**src/rtl/riscv_pkg.sv**
```systemverilog
// Shared RISC-V front-end constants used by the fetch queue.
package riscv_pkg;
    localparam int          DEFAULT_XLEN     = 32;
    localparam int          INSTR_BYTES      = 4;
    localparam logic [31:0] DEFAULT_RESET_PC = 32'h0000_0000;
    localparam logic [31:0] NOP_INSTR        = 32'h0000_0013;
endpackage

```
**src/rtl/fetch_queue_fifo.sv**
```systemverilog
// DEPTH-entry FIFO holding {pc, instruction} pairs for the fetch queue.
// Pointers carry one extra wrap bit so full and empty are distinguishable.
// Flush empties the queue at the next edge and wins over read and write.
module fetch_queue_fifo #(
    parameter int WIDTH = 64,
    parameter int DEPTH = 4
) (
    input  logic                     clk,
    input  logic                     rst,
    input  logic                     flush,
    input  logic                     wr_en,
    input  logic [WIDTH-1:0]         wr_data,
    input  logic                     rd_en,
    output logic [WIDTH-1:0]         rd_data,
    output logic [$clog2(DEPTH):0]   level,
    output logic                     full,
    output logic                     empty
);
    localparam int AW = $clog2(DEPTH);

    logic [WIDTH-1:0] mem [DEPTH];
    logic [AW:0]      wr_ptr;
    logic [AW:0]      rd_ptr;

    // Entry storage; cleared on reset so the head reads as zero out of reset.
    always_ff @(posedge clk or posedge rst) begin
        if (rst) begin
            for (int i = 0; i < DEPTH; i++) begin
                mem[i] <= '0;
            end
        end else if (wr_en && !flush) begin
            mem[wr_ptr[AW-1:0]] <= wr_data;
        end
    end

    // Read/write pointers; a flush collapses the read pointer onto the write pointer.
    always_ff @(posedge clk or posedge rst) begin
        if (rst) begin
            wr_ptr <= '0;
            rd_ptr <= '0;
        end else if (flush) begin
            rd_ptr <= wr_ptr;
        end else begin
            if (wr_en) begin
                wr_ptr <= wr_ptr + (AW+1)'(1);
            end
            if (rd_en) begin
                rd_ptr <= rd_ptr + (AW+1)'(1);
            end
        end
    end

    assign level   = wr_ptr - rd_ptr;
    assign empty   = (level == '0);
    assign full    = (level == (AW+1)'(DEPTH));
    assign rd_data = mem[rd_ptr[AW-1:0]];
endmodule

```
**src/rtl/fetch_queue.sv**
```systemverilog
// Instruction prefetch queue between instruction memory and decode.
// Keeps up to MAX_OUT requests in flight and only issues when every kept
// response is guaranteed a queue slot. A redirect flushes the queue and
// marks all in-flight responses for dropping.
// Optional feature macro: FETCH_BYPASS_EN -- when defined, a response that
// arrives into an empty queue is presented to decode in the same cycle.
module fetch_queue
    import riscv_pkg::*;
#(
    parameter int               XLEN     = DEFAULT_XLEN,
    parameter int               DEPTH    = 4,
    parameter int               MAX_OUT  = 2,
    parameter logic [XLEN-1:0]  RESET_PC = XLEN'(DEFAULT_RESET_PC)
) (
    input  logic                     clk,
    input  logic                     rst,
    output logic                     im_req,
    output logic [XLEN-1:0]          im_addr,
    input  logic                     im_valid,
    input  logic [XLEN-1:0]          im_data,
    input  logic                     redirect,
    input  logic [XLEN-1:0]          redirect_addr,
    output logic                     instr_valid,
    input  logic                     instr_ready,
    output logic [XLEN-1:0]          instr,
    output logic [XLEN-1:0]          instr_pc,
    output logic [$clog2(DEPTH):0]   level
);
    localparam int LW = $clog2(DEPTH) + 1;
    localparam int OW = $clog2(MAX_OUT + 1);
    // level + outstanding can reach 2*DEPTH, so one bit wider than level.
    localparam int SW = LW + 1;

    logic [XLEN-1:0]   fetch_pc;
    logic [XLEN-1:0]   resp_pc;
    logic [OW-1:0]     outstanding;
    logic [OW-1:0]     drop_cnt;
    logic [SW-1:0]     committed;
    logic              keep;
    logic              wr_en;
    logic              rd_en;
    logic              fifo_full;
    logic              fifo_empty;
    logic [2*XLEN-1:0] head;

    // Slots already spoken for: queued entries plus responses we will keep.
    assign committed = SW'(level) + SW'(outstanding) - SW'(drop_cnt);

    // rst gating keeps the request low while reset is held.
    assign im_req  = !rst && !redirect && (outstanding < OW'(MAX_OUT))
                     && (committed < SW'(DEPTH));
    assign im_addr = fetch_pc;

    assign keep = im_valid && (drop_cnt == '0) && !redirect;

`ifdef FETCH_BYPASS_EN
    logic bypass;
    assign bypass      = fifo_empty && keep;
    assign instr_valid = !fifo_empty || bypass;
    assign instr       = bypass ? im_data : head[XLEN-1:0];
    assign instr_pc    = bypass ? resp_pc : head[2*XLEN-1:XLEN];
    assign wr_en       = keep && !(bypass && instr_ready);
`else
    assign instr_valid = !fifo_empty;
    assign instr       = head[XLEN-1:0];
    assign instr_pc    = head[2*XLEN-1:XLEN];
    assign wr_en       = keep;
`endif

    assign rd_en = !fifo_empty && instr_ready;

    fetch_queue_fifo #(
        .WIDTH (2*XLEN),
        .DEPTH (DEPTH)
    ) u_fifo (
        .clk     (clk),
        .rst     (rst),
        .flush   (redirect),
        .wr_en   (wr_en),
        .wr_data ({resp_pc, im_data}),
        .rd_en   (rd_en),
        .rd_data (head),
        .level   (level),
        .full    (fifo_full),
        .empty   (fifo_empty)
    );

    // Next request address.
    always_ff @(posedge clk or posedge rst) begin
        if (rst) begin
            fetch_pc <= RESET_PC;
        end else if (redirect) begin
            fetch_pc <= redirect_addr;
        end else if (im_req) begin
            fetch_pc <= fetch_pc + XLEN'(INSTR_BYTES);
        end
    end

    // PC attached to the next response that will be kept.
    always_ff @(posedge clk or posedge rst) begin
        if (rst) begin
            resp_pc <= RESET_PC;
        end else if (redirect) begin
            resp_pc <= redirect_addr;
        end else if (keep) begin
            resp_pc <= resp_pc + XLEN'(INSTR_BYTES);
        end
    end

    // In-flight request count; redirect never issues so it needs no special case.
    always_ff @(posedge clk or posedge rst) begin
        if (rst) begin
            outstanding <= '0;
        end else begin
            outstanding <= outstanding + OW'(im_req) - OW'(im_valid);
        end
    end

    // Responses still to discard; a redirect re-arms it from what remains in flight.
    always_ff @(posedge clk or posedge rst) begin
        if (rst) begin
            drop_cnt <= '0;
        end else if (redirect) begin
            drop_cnt <= outstanding - OW'(im_valid);
        end else if (im_valid && (drop_cnt != '0)) begin
            drop_cnt <= drop_cnt - OW'(1);
        end
    end

    a_no_orphan_resp: assert property (@(posedge clk) disable iff (rst)
        im_valid |-> (outstanding != '0));

    a_no_overflow: assert property (@(posedge clk) disable iff (rst)
        !(wr_en && fifo_full && !rd_en));
endmodule

```
**config.mk**
```make
export PLATFORM = ihp-sg13g2
export DESIGN_NAME = fetch_queue
export DESIGN_NICKNAME = d
export VERILOG_FILES = /design/src/rtl/riscv_pkg.sv /design/src/rtl/fetch_queue_fifo.sv /design/src/rtl/fetch_queue.sv
export SDC_FILE = /design/constraint.sdc
export NUM_CORES = 1
export LEC_CHECK = 0
export BUFFER_PORTS_ARGS = -buffer_cell sg13g2_buf_2
export CAP_MARGIN = 20
export CORE_UTILIZATION = 34
export DETAILED_ROUTE_END_ITERATION = 8
export SLEW_MARGIN = 5
export SYNTH_ARGS = -nofsm -noshare
export SYNTH_HDL_FRONTEND = slang
export SYNTH_SLANG_ARGS = --single-unit
```
**constraint.sdc**
```tcl
create_clock -name clk -period 8.3 [get_ports clk]
set_input_delay 0.83 -clock clk [delete_from_list [all_inputs] [get_ports clk]]
set_output_delay 0.83 -clock clk [all_outputs]
set_load 0.01 [all_outputs]
```
==> results.sh, run 1 <==
export IMPL_synth_cell_types=37
export IMPL_num_vias=9454
export IMPL_drv_fanout=0
export IMPL_status="finished clean"
export IMPL_rr_worst_depth=11
export IMPL_end_kind="output port"
export IMPL_clock_sinks=328
export IMPL_fp_dieArea_mm2=0.1043
export IMPL_ir_worst_vdd_mv=1.992
export IMPL_slowest_stage="buf_1"
export IMPL_synth_top_area_share_pct=57.00
export IMPL_grt_max_degree=9
export IMPL_hold_buffers=0
export IMPL_slowest_delay_ns=0.35
export IMPL_core_area_mm2=0.08151
export IMPL_via_per_inst=6.866
export IMPL_io_pins=170
export IMPL_drt_wirelength_per_cell_um=39.05
export IMPL_slew_violations=0
export IMPL_cts_root_buf="buf_16"
export IMPL_cts_tree="done"
export IMPL_cap_violations=0
export IMPL_num_rows=75
export IMPL_setup_violations=0
export IMPL_drtPass1Iterations=4
export IMPL_r2r_setup_slack_ns=5.80
export IMPL_die_height_um=322.9
export IMPL_fmax_mhz=327.0
export IMPL_worstMarginPinSlew_ns=0.4520
export IMPL_crit_chain="buf_1, nor2b_1, xor2_1, inv_4, a21oi_1, a22oi_1, or3_1, a21oi_2, buf_2"
export IMPL_remaining_drc_errors=0
export IMPL_startpoint_type="register"
export IMPL_critical_path_peak_fanout=8
export IMPL_place_hpwl_mm=40.65
export IMPL_p_per_area_mw_per_mm2=197.5
export IMPL_gr_usage_all_layers_pct=6.677
export IMPL_syn_nets=1186
export IMPL_power_total_mw=6.358
export IMPL_synthTopCellsByArea="dfrbpq_1, mux2_1, mux4_1"
export IMPL_timing_rr_end="im_addr[8]"
export IMPL_antenna_found_initial=0
export IMPL_syn_inst=1117
export IMPL_whs_path_depth=2
export IMPL_hold_path_class="reg2reg"
export IMPL_die_w_um=322.9
export IMPL_drt_wl_total_mm=53.77
export IMPL_syn_area_mm2=0.02819
export IMPL_rsz0062_at_grt="no"
export IMPL_crit_type="reg2out"
export IMPL_hold_viol=0
export IMPL_utilization_pct=39.49
export IMPL_p_leak_nw=3330
export IMPL_io_buffers=169
export IMPL_tns_ns=0
export IMPL_hold_end="u_fifo.mem[115]"
export IMPL_yosys_area_top_type="dfrbpq_1"
export IMPL_grt_pass1_wl_mm=80.68
export IMPL_htreeDepth=3
export IMPL_cts_resized=0
export IMPL_dp_cells=1320
export IMPL_grt_pass1_vias=10520
export IMPL_synth_seq_area_share_pct=57.00
export IMPL_post_route_period_util_pct=36.85
export IMPL_clk_transition_reported_paths_ns=0.03
export IMPL_r2r_start="u_fifo.rd_ptr[0]"
export IMPL_stdcell_count=1377
export IMPL_grt_ovfl_total=0
export IMPL_initial_core_util_pct=34.58
export IMPL_clock_skew_ns=0.006737
export IMPL_critPathRequiredTime_ns=7.47
export IMPL_layout_nets=1441
export IMPL_synth_area_per_cell_um2=25.24
export IMPL_drt_initial_drc_count=386
export IMPL_slew_headroom_pct=81.98
export IMPL_drive_gt1_share_pct=17.21
export IMPL_place_gp_congestion=0.5217
export IMPL_numCtsBuffers=50
export IMPL_taps=0
export IMPL_holdWs_ns=0.2902
export IMPL_diodes=0
export IMPL_cts_max_path_buffers=3
export IMPL_ys_warn_count=1
export IMPL_cts_setup_buffers=0
export IMPL_insertion_delay_ns=0.28
export IMPL_holdCritStartpoint="u_fifo.mem[115]"
export IMPL_syn_to_final_growth_pct=14.21
export IMPL_synth_seq_cells=328
export IMPL_min_period_ns=3.059
export IMPL_drtAntennaViolNets=0
export IMPL_arrival_ns=2.23
==> logic make-up (layout without fill, tap and decap cells) <==
group | Yosys count | after routing | share of synthesized area (%)
buffers and inverters | 120 | 380 | 4.280
and+or+nand+nor | 181 | 181 | 5.799
DFF | 328 | 328 | 57.00
xor gates and xnor gates | 59 | 59 | 3.038
muxes | 350 | 350 | 27.06
AOI/OAI and AO/OA | 79 | 79 | 2.819
==> cell type report <==
| class | instances | area, um2 |
|---|---|---|
| fillers | 4752 | 49320 |
| flip-flops and latches | 328 | 16070 |
| multi-input cells | 669 | 10910 |
| clock buffers | 57 | 2586 |
| repair buffers | 304 | 2513 |
| inverters | 19 | 112.5 |
==> Yosys cell counts <==
cell type	count
a21o_1	3
a21oi_1	41
a21oi_2	3
a221oi_1	9
a22oi_1	1
and2_1	19
and3_1	7
and4_1	5
buf_1	64
buf_16	1
buf_2	12
buf_4	10
buf_8	14
dfrbpq_1	328
inv_1	16
inv_2	2
inv_4	1
mux2_1	286
mux4_1	64
nand2_1	39
nand2_2	1
nand2b_1	8
nand2b_2	1
nand3_1	19
nand4_1	13
nor2_1	39
nor2_2	1
nor2b_1	6
nor3_1	9
nor4_1	3
nor4_2	2
o21ai_1	22
or2_1	5
or3_1	2
or4_1	2
xnor2_1	32
xor2_1	27
==> how the worst max path moves through the flow <==
stage,from,to,slack (ns),depth (start not counted)
4_1_cts,u_fifo.rd_ptr[0],instr_pc[7],5.20,5
6_report,u_fifo.rd_ptr[0],im_req,5.24,9
5_1_grt,u_fifo.rd_ptr[0],im_req,5.04,9
3_3_place_gp,rst,u_fifo.mem[130],5.48,9
3_5_place_dp,rst,u_fifo.mem[130],5.42,9
2_1_floorplan,rst,drop_cnt[0],1.74,1
==> report_power, final <==
part / total, mW / switching [mW] / internal [mW]
combinational: 1.61 / 0.676 / 0.935
sequential: 3.26 / 0.248 / 3.01
clock: 1.49 / 0.489 / 0.997
==> critical path: cells and delay by family, from the launching register on <==
family,cells,cell delay (ns)
AOI/OAI and AO/OA,3,0.32
xor gates and xnor gates,1,0.24
and+or+nand+nor,2,0.51
buffers and inverters,3,0.59
DFF,1,0.28
==> placed cells by master, fill, tap and decap left out, types with 32 or more instances in the layout <==
master    netlist  layout
a21oi_1        41      41
buf_1          64     135
buf_16          1      57
buf_2          12     169
dfrbpq_1      328     328
mux2_1        286     286
mux4_1         64      64
nand2_1        39      39
nor2_1         39      39
xnor2_1        32      32
==> flip-flops by register name, indices dropped and copies added (netlist names) <==
| signal | cells |
|---|---|
| u_fifo.rd_ptr | 3 |
| resp_pc | 31 |
| u_fifo.wr_ptr | 3 |
| drop_cnt | 2 |
| outstanding | 2 |
| im_addr | 31 |
| u_fifo.mem | 256 |
==> layer usage <==
layer	GRT usage, %	vias to the layer above	routed length, um
Metal1	-	4855	-
Metal2	15.51	4525	27900
Metal3	11.51	72	25370
Metal4	0	2	489
Metal5	0	-	7
==> metrics by stage <==
step / instance area, um2 / worst slack, ns
after floorplan: 28190 / 1.735
after global placement: 29610 / 5.479
after detailed placement: 29610 / 5.416
after CTS: 32190 / 5.195
after global routing: 32190 / 5.044
final: 32190 / 5.241
Power figures use the tool's default switching activity.
==> inputs of run 2 (changes only) <==
Clock period 8.3 ns to 2.63 ns, I/O delays scaled along.
==> run 2 against run 1 <==
Sequential share of layout area down 0.26 points. Highest routed layer is now Metal4. Global-route usage up 0.077 points. Combinational power rose to 3.2 times the previous value. Utilization up 0.21 points.
==> results.sh, run 2 (synthesis gave the netlist of run 1 again) <==
export IMPL_post_place_ws_ns=0.4825
export IMPL_clock_skew_ns=0.007442
export IMPL_utilization_pct=39.70
export IMPL_regMostFlops="u_fifo.mem"
export IMPL_critical_path_peak_fanout=8
export IMPL_gr_usage_all_layers_pct=6.755
export IMPL_remaining_drc_errors=0
export IMPL_rsz0062_at_grt="no"
export IMPL_p_per_area_mw_per_mm2=620.8
export IMPL_clk_transition_reported_paths_ns=0.02
export IMPL_p_int_mw=15.63
export IMPL_setup_violations=0
export IMPL_crit_top_cell="buf_1"
export IMPL_drtAntennaViolNets=0
export IMPL_post_route_period_util_pct=92.10
export IMPL_tns_ns=0
export IMPL_swShare_pct=22.21
export IMPL_grt_pass1_vias=10730
export IMPL_cts_resized=0
export IMPL_die_w_um=322.9
export IMPL_clock_sinks=328
export IMPL_fmax_mhz=412.9
export IMPL_cap_violations=0
export IMPL_grt_max_degree=9
export IMPL_diodes=0
export IMPL_critPathRequiredTime_ns=2.37
export IMPL_drive_gt1_share_pct=18.31
export IMPL_htreeDepth=3
export IMPL_arrival_ns=2.16
export IMPL_io_pins=170
export IMPL_clkPwrFrac_pct=23.3
export IMPL_cts_root_buf="buf_16"
export IMPL_status="finished clean"
export IMPL_worstMarginPinSlew_ns=0.4436
export IMPL_hold_buffers=0
export IMPL_power_share_sequential_pct=51.1
export IMPL_drv_fanout=0
export IMPL_slew_violations=0
export IMPL_power_switching_mw=4.462
export IMPL_slowest_delay_ns=0.40
export IMPL_cts_tree="done"
export IMPL_setup_slack_ns=0.2079
export IMPL_final_common_cell="dfrbpq_1"
export IMPL_timing_rr_end="im_addr[22]"
export IMPL_highest_layer="Metal4"
export IMPL_setup_worst_path_end="instr_pc[27]"
export IMPL_route_metal4_wl_um=785
export IMPL_place_gp_congestion=0.5276
export IMPL_r2r_start="u_fifo.rd_ptr[1]"
export IMPL_hold_viol=0
export IMPL_taps=0
export IMPL_largest_reg_flops=256
export IMPL_grt_ovfl_total=0
export IMPL_cts_max_path_buffers=3
export IMPL_cts_setup_buffers=0
export IMPL_metal2Wirelength_mm=27.75
export IMPL_p_comb_share_pct=25.5
export IMPL_crit_type="reg2out"
export IMPL_min_period_ns=2.422
export IMPL_drtPass1Iterations=4
export IMPL_drt_wirelength_per_cell_um=39.01
export IMPL_grt_pass1_wl_mm=81.68
export IMPL_num_rows=75
export IMPL_num_vias=9555
export IMPL_layout_nets=1457
export IMPL_via_per_inst=6.859
export IMPL_mostFrequentLayoutCells="dfrbpq_1, mux2_1, buf_2"
export IMPL_p_leak_nw=3322
export IMPL_core_area_mm2=0.08151
export IMPL_crit_chain="buf_1, buf_1, buf_1, buf_1, mux4_1, buf_2"
export IMPL_drt_wl_total_mm=54.34
export IMPL_drt_initial_drc_count=475
export IMPL_r2r_setup_slack_ns=0.54
export IMPL_hold_path_class="in2reg"
export IMPL_slowest_stage="buf_1"
export IMPL_rr_worst_depth=9
export IMPL_insertion_delay_ns=0.28
export IMPL_slew_headroom_pct=82.31
export IMPL_numCtsBuffers=50
export IMPL_wl_metal3_mm=25.80
export IMPL_fp_dieArea_mm2=0.1043
export IMPL_critPathLaunch="u_fifo.rd_ptr[0]"
export IMPL_place_hpwl_mm=41.46
export IMPL_die_height_um=322.9
export IMPL_startpoint_type="register"
export IMPL_initial_core_util_pct=34.58
export IMPL_end_kind="output port"
export IMPL_syn_to_final_growth_pct=14.80
export IMPL_antenna_found_initial=0
export IMPL_ir_worst_vdd_mv=14.79
export IMPL_io_buffers=169
## run 2: cell count changes in the layout (fill, tap and decap cells not counted), sizes merged
cell	before	now
buf	361	377
## run 2: how the worst min path moves through the flow
stage	to	cells past startpoint	slack, ns	startpoint
floorplan	u_fifo.mem[103]	2	0.26	u_fifo.mem[103]
global placement	u_fifo.mem[115]	2	0.27	u_fifo.mem[115]
detailed placement	u_fifo.mem[39]	2	0.28	u_fifo.mem[39]
CTS	im_addr[1]	2	0.13	redirect_addr[1]
global route	im_addr[1]	2	0.12	redirect_addr[1]
finish	im_addr[1]	2	0.18	redirect_addr[1]
## run 2: through the flow
| step | instances | instance area, um2 | hold WS (ns) | total power [mW] |
|---|---|---|---|---|
| final | 1393 | 32360 | 0.1811 | 20.09 |
| after floorplan | 1117 | 28190 | 0.2623 | 13.76 |
| after CTS | 1393 | 32360 | 0.1288 | 20.27 |
| after global routing | 1393 | 32360 | 0.1242 | 20.93 |
| after detailed placement | 1336 | 29780 | 0.2803 | 15.56 |
| after global placement | 1336 | 29780 | 0.2738 | 15.48 |
## run 2: worst max-delay path: cells and delay by family (launching register included)
family,cells,cell delay [ns]
flops,1,0.20
buf+inv,5,1.36
mux,1,0.30
## run 2: final cells by class
type                       count  area (um2)
inverter                      19       117.9
timing repair buffer         320        2676
multi-input combinational    669       10910
fill                        4731       49150
clock buffer                  57        2586
sequential                   328       16070
## run 2: per-layer routing
layer	track usage, %	vias to the layer above
Metal1	-	4892
Metal2	15.72	4565
Metal3	11.60	98
Metal4	0.03663	0
Metal5	0	-
## run 2: power groups by stage
| stage | sequential, mW | clock, mW | combinational, mW |
|---|---|---|---|
| after floorplan | 10.0 | 0 | 3.73 |
| after global placement | 10.3 | 0 | 5.18 |
| after detailed placement | 10.3 | 0 | 5.23 |
| after CTS | 10.3 | 4.72 | 5.26 |
| after global routing | 10.4 | 4.90 | 5.58 |
| final | 10.3 | 4.69 | 5.13 |
==> inputs of run 3 (changes only) <==
Settings changed: GPL_ROUTABILITY_DRIVEN from default to 0.
Clock period 2.63 ns to 2.1 ns, I/O delays scaled along.
==> run 3 against run 2 <==
Via count is 1.1% higher. Final cell count is 1.7% higher. Register-to-register slack worse by 0.33 ns. Sequential share of layout area is 0.44 points lower. Total power is 26% higher. Worst setup slack worse by 0.079 ns. Wire length is 1.3% higher. Final area is 0.89% higher. Non-clock buffer count is 24 higher. Count of clock-buffer cells in the layout stayed put. Clock power is 25% higher. Clock skew is 0.0013 ns lower. Critical path type unchanged. Largest power group unchanged.
==> results.sh, run 3 (synthesis gave the netlist of run 1 again) <==
export IMPL_crit_type="reg2out"
export IMPL_initial_core_util_pct=34.58
export IMPL_io_buffers=169
export IMPL_drt_initial_drc_count=361
export IMPL_min_period_ns=1.971
export IMPL_critPathRequiredTime_ns=1.89
export IMPL_layout_nets=1481
export IMPL_whs_path_depth=2
export IMPL_fin_area_mm2=0.03265
export IMPL_core_area_mm2=0.08151
export IMPL_largest_reg_flops=256
export IMPL_via_per_inst=6.820
export IMPL_hold_end="im_addr[1]"
export IMPL_p_leak_nw=3309
export IMPL_utilization_pct=40.06
export IMPL_hold_path_class="in2reg"
export IMPL_p_per_area_mw_per_mm2=773.0
export IMPL_regMostFlops="u_fifo.mem"
export IMPL_cts_root_buf="buf_16"
export IMPL_startpoint_type="register"
export IMPL_place_hpwl_mm=41.80
export IMPL_numCtsBuffers=50
export IMPL_fmax_mhz=507.4
export IMPL_cts_max_path_buffers=3
export IMPL_taps=0
export IMPL_critical_path_peak_fanout=8
export IMPL_clock_sinks=328
export IMPL_cts_tree="done"
export IMPL_ir_worst_vdd_mv=8.058
export IMPL_cap_violations=0
export IMPL_drt_wl_total_mm=55.06
export IMPL_drtAntennaViolNets=0
export IMPL_fp_dieArea_mm2=0.1043
export IMPL_grt_max_degree=9
export IMPL_num_vias=9664
export IMPL_holdCritStartpoint="redirect_addr[1]"
export IMPL_stdcell_count=1417
export IMPL_io_pins=170
export IMPL_num_rows=75
export IMPL_arrival_ns=1.76
export IMPL_drt_wirelength_per_cell_um=38.85
export IMPL_n_fill_cell=4718
export IMPL_remaining_drc_errors=0
export IMPL_grt_ovfl_total=0
export IMPL_grt_pass1_wl_mm=83.03
export IMPL_drive_gt1_share_pct=19.27
export IMPL_htreeDepth=3
export IMPL_slew_violations=0
export IMPL_setup_violations=0
export IMPL_rr_worst_depth=9
export IMPL_rsz0062_at_grt="yes"
export IMPL_antenna_found_initial=0
export IMPL_grt_pass1_vias=10810
export IMPL_insertion_delay_ns=0.28
export IMPL_die_height_um=322.9
export IMPL_drtPass1Iterations=5
export IMPL_gr_usage_all_layers_pct=6.868
export IMPL_hold_viol=0
export IMPL_slew_headroom_pct=82.80
export IMPL_mostFrequentLayoutCells="dfrbpq_1, mux2_1, buf_2"
export IMPL_status="finished clean"
export IMPL_place_area_mm2=0.02998
export IMPL_drv_fanout=0
export IMPL_syn_to_final_growth_pct=15.83
export IMPL_die_w_um=322.9
export IMPL_clock_skew_ns=0.006095
export IMPL_worstMarginPinSlew_ns=0.4313
export IMPL_timing_rr_end="resp_pc[28]"
export IMPL_dp_cells=1354
export IMPL_seq_area_mm2=0.01607
export IMPL_diodes=0
export IMPL_r2r_setup_slack_ns=0.21
export IMPL_clk_transition_reported_paths_ns=0.03
export IMPL_post_route_period_util_pct=93.85
export IMPL_hold_buffers=0
export IMPL_multi_input_area_mm2=0.01092
export IMPL_end_kind="output port"
export IMPL_final_common_cell="dfrbpq_1"
export IMPL_r2r_start="drop_cnt[1]"
export IMPL_tns_ns=0
run 3: cell types whose count changed in the layout (fill, tap and decap cells not counted), sizes merged:
| cell | before | now |
|---|---|---|
| buf | 377 | 401 |
run 3: cell type report:
| class | count | share of cell area (%) |
|---|---|---|
| inverters | 19 | 0.3612 |
| multi-input cells | 669 | 33.44 |
| repair buffers | 344 | 9.069 |
| clock buffers | 57 | 7.919 |
| flip-flops and latches | 328 | 49.21 |
run 3: power breakdown:
part           switching (mW)  internal (mW)  total (mW)
clock                    1.92           3.94        5.87
combinational            2.75           3.79        6.54
sequential              0.934           11.9        12.8
run 3: layer usage:
layer	vias up	wire length (um)	global-route usage, %
Metal1	4933	-	-
Metal4	0	415	0
Metal2	4657	29030	16.33
Metal5	-	0	0
Metal3	74	25610	11.54
run 3: per-stage QoR:
| step | power [mW] | hold WS, ns | setup WS (ns) |
|---|---|---|---|
| after floorplan | 17.23 | 0.2623 | 0.2563 |
| after global placement | 19.38 | 0.2738 | 0.1826 |
| after detailed placement | 19.51 | 0.2801 | 0.1291 |
| after CTS | 25.42 | 0.08770 | 0.02056 |
| after global routing | 26.31 | 0.08393 | -0.0001039 |
| final | 25.24 | 0.1308 | 0.1291 |
run 3: worst max path at each step:
stage	from	cells past startpoint	endpoint	slack, ns
after floorplan	rst	1	drop_cnt[0]	0.26
after global placement	im_addr[3]	8	im_addr[31]	0.18
after detailed placement	im_addr[3]	8	im_addr[31]	0.13
after CTS	u_fifo.rd_ptr[0]	9	im_req	0.02
after global routing	u_fifo.rd_ptr[0]	9	im_req	-0.0001
final	u_fifo.rd_ptr[0]	9	im_req	0.13
run 3: critical path: stages (launching register included):
cell and delay (ns):
dfrbpq_1 0.21, nor2b_2 0.16, xor2_1 0.24, inv_4 0.09
nor3_1 0.13, or3_1 0.12, nand3_1 0.13, buf_4 0.14
a21oi_2 0.12, buf_2 0.15
run 3: repair_timing:
item	4_1_cts	5_1_grt
setup endpoints to repair	40	14
resized for setup	6	6
setup buffers	0	6
gates cloned	0	0
pin swaps	0	3
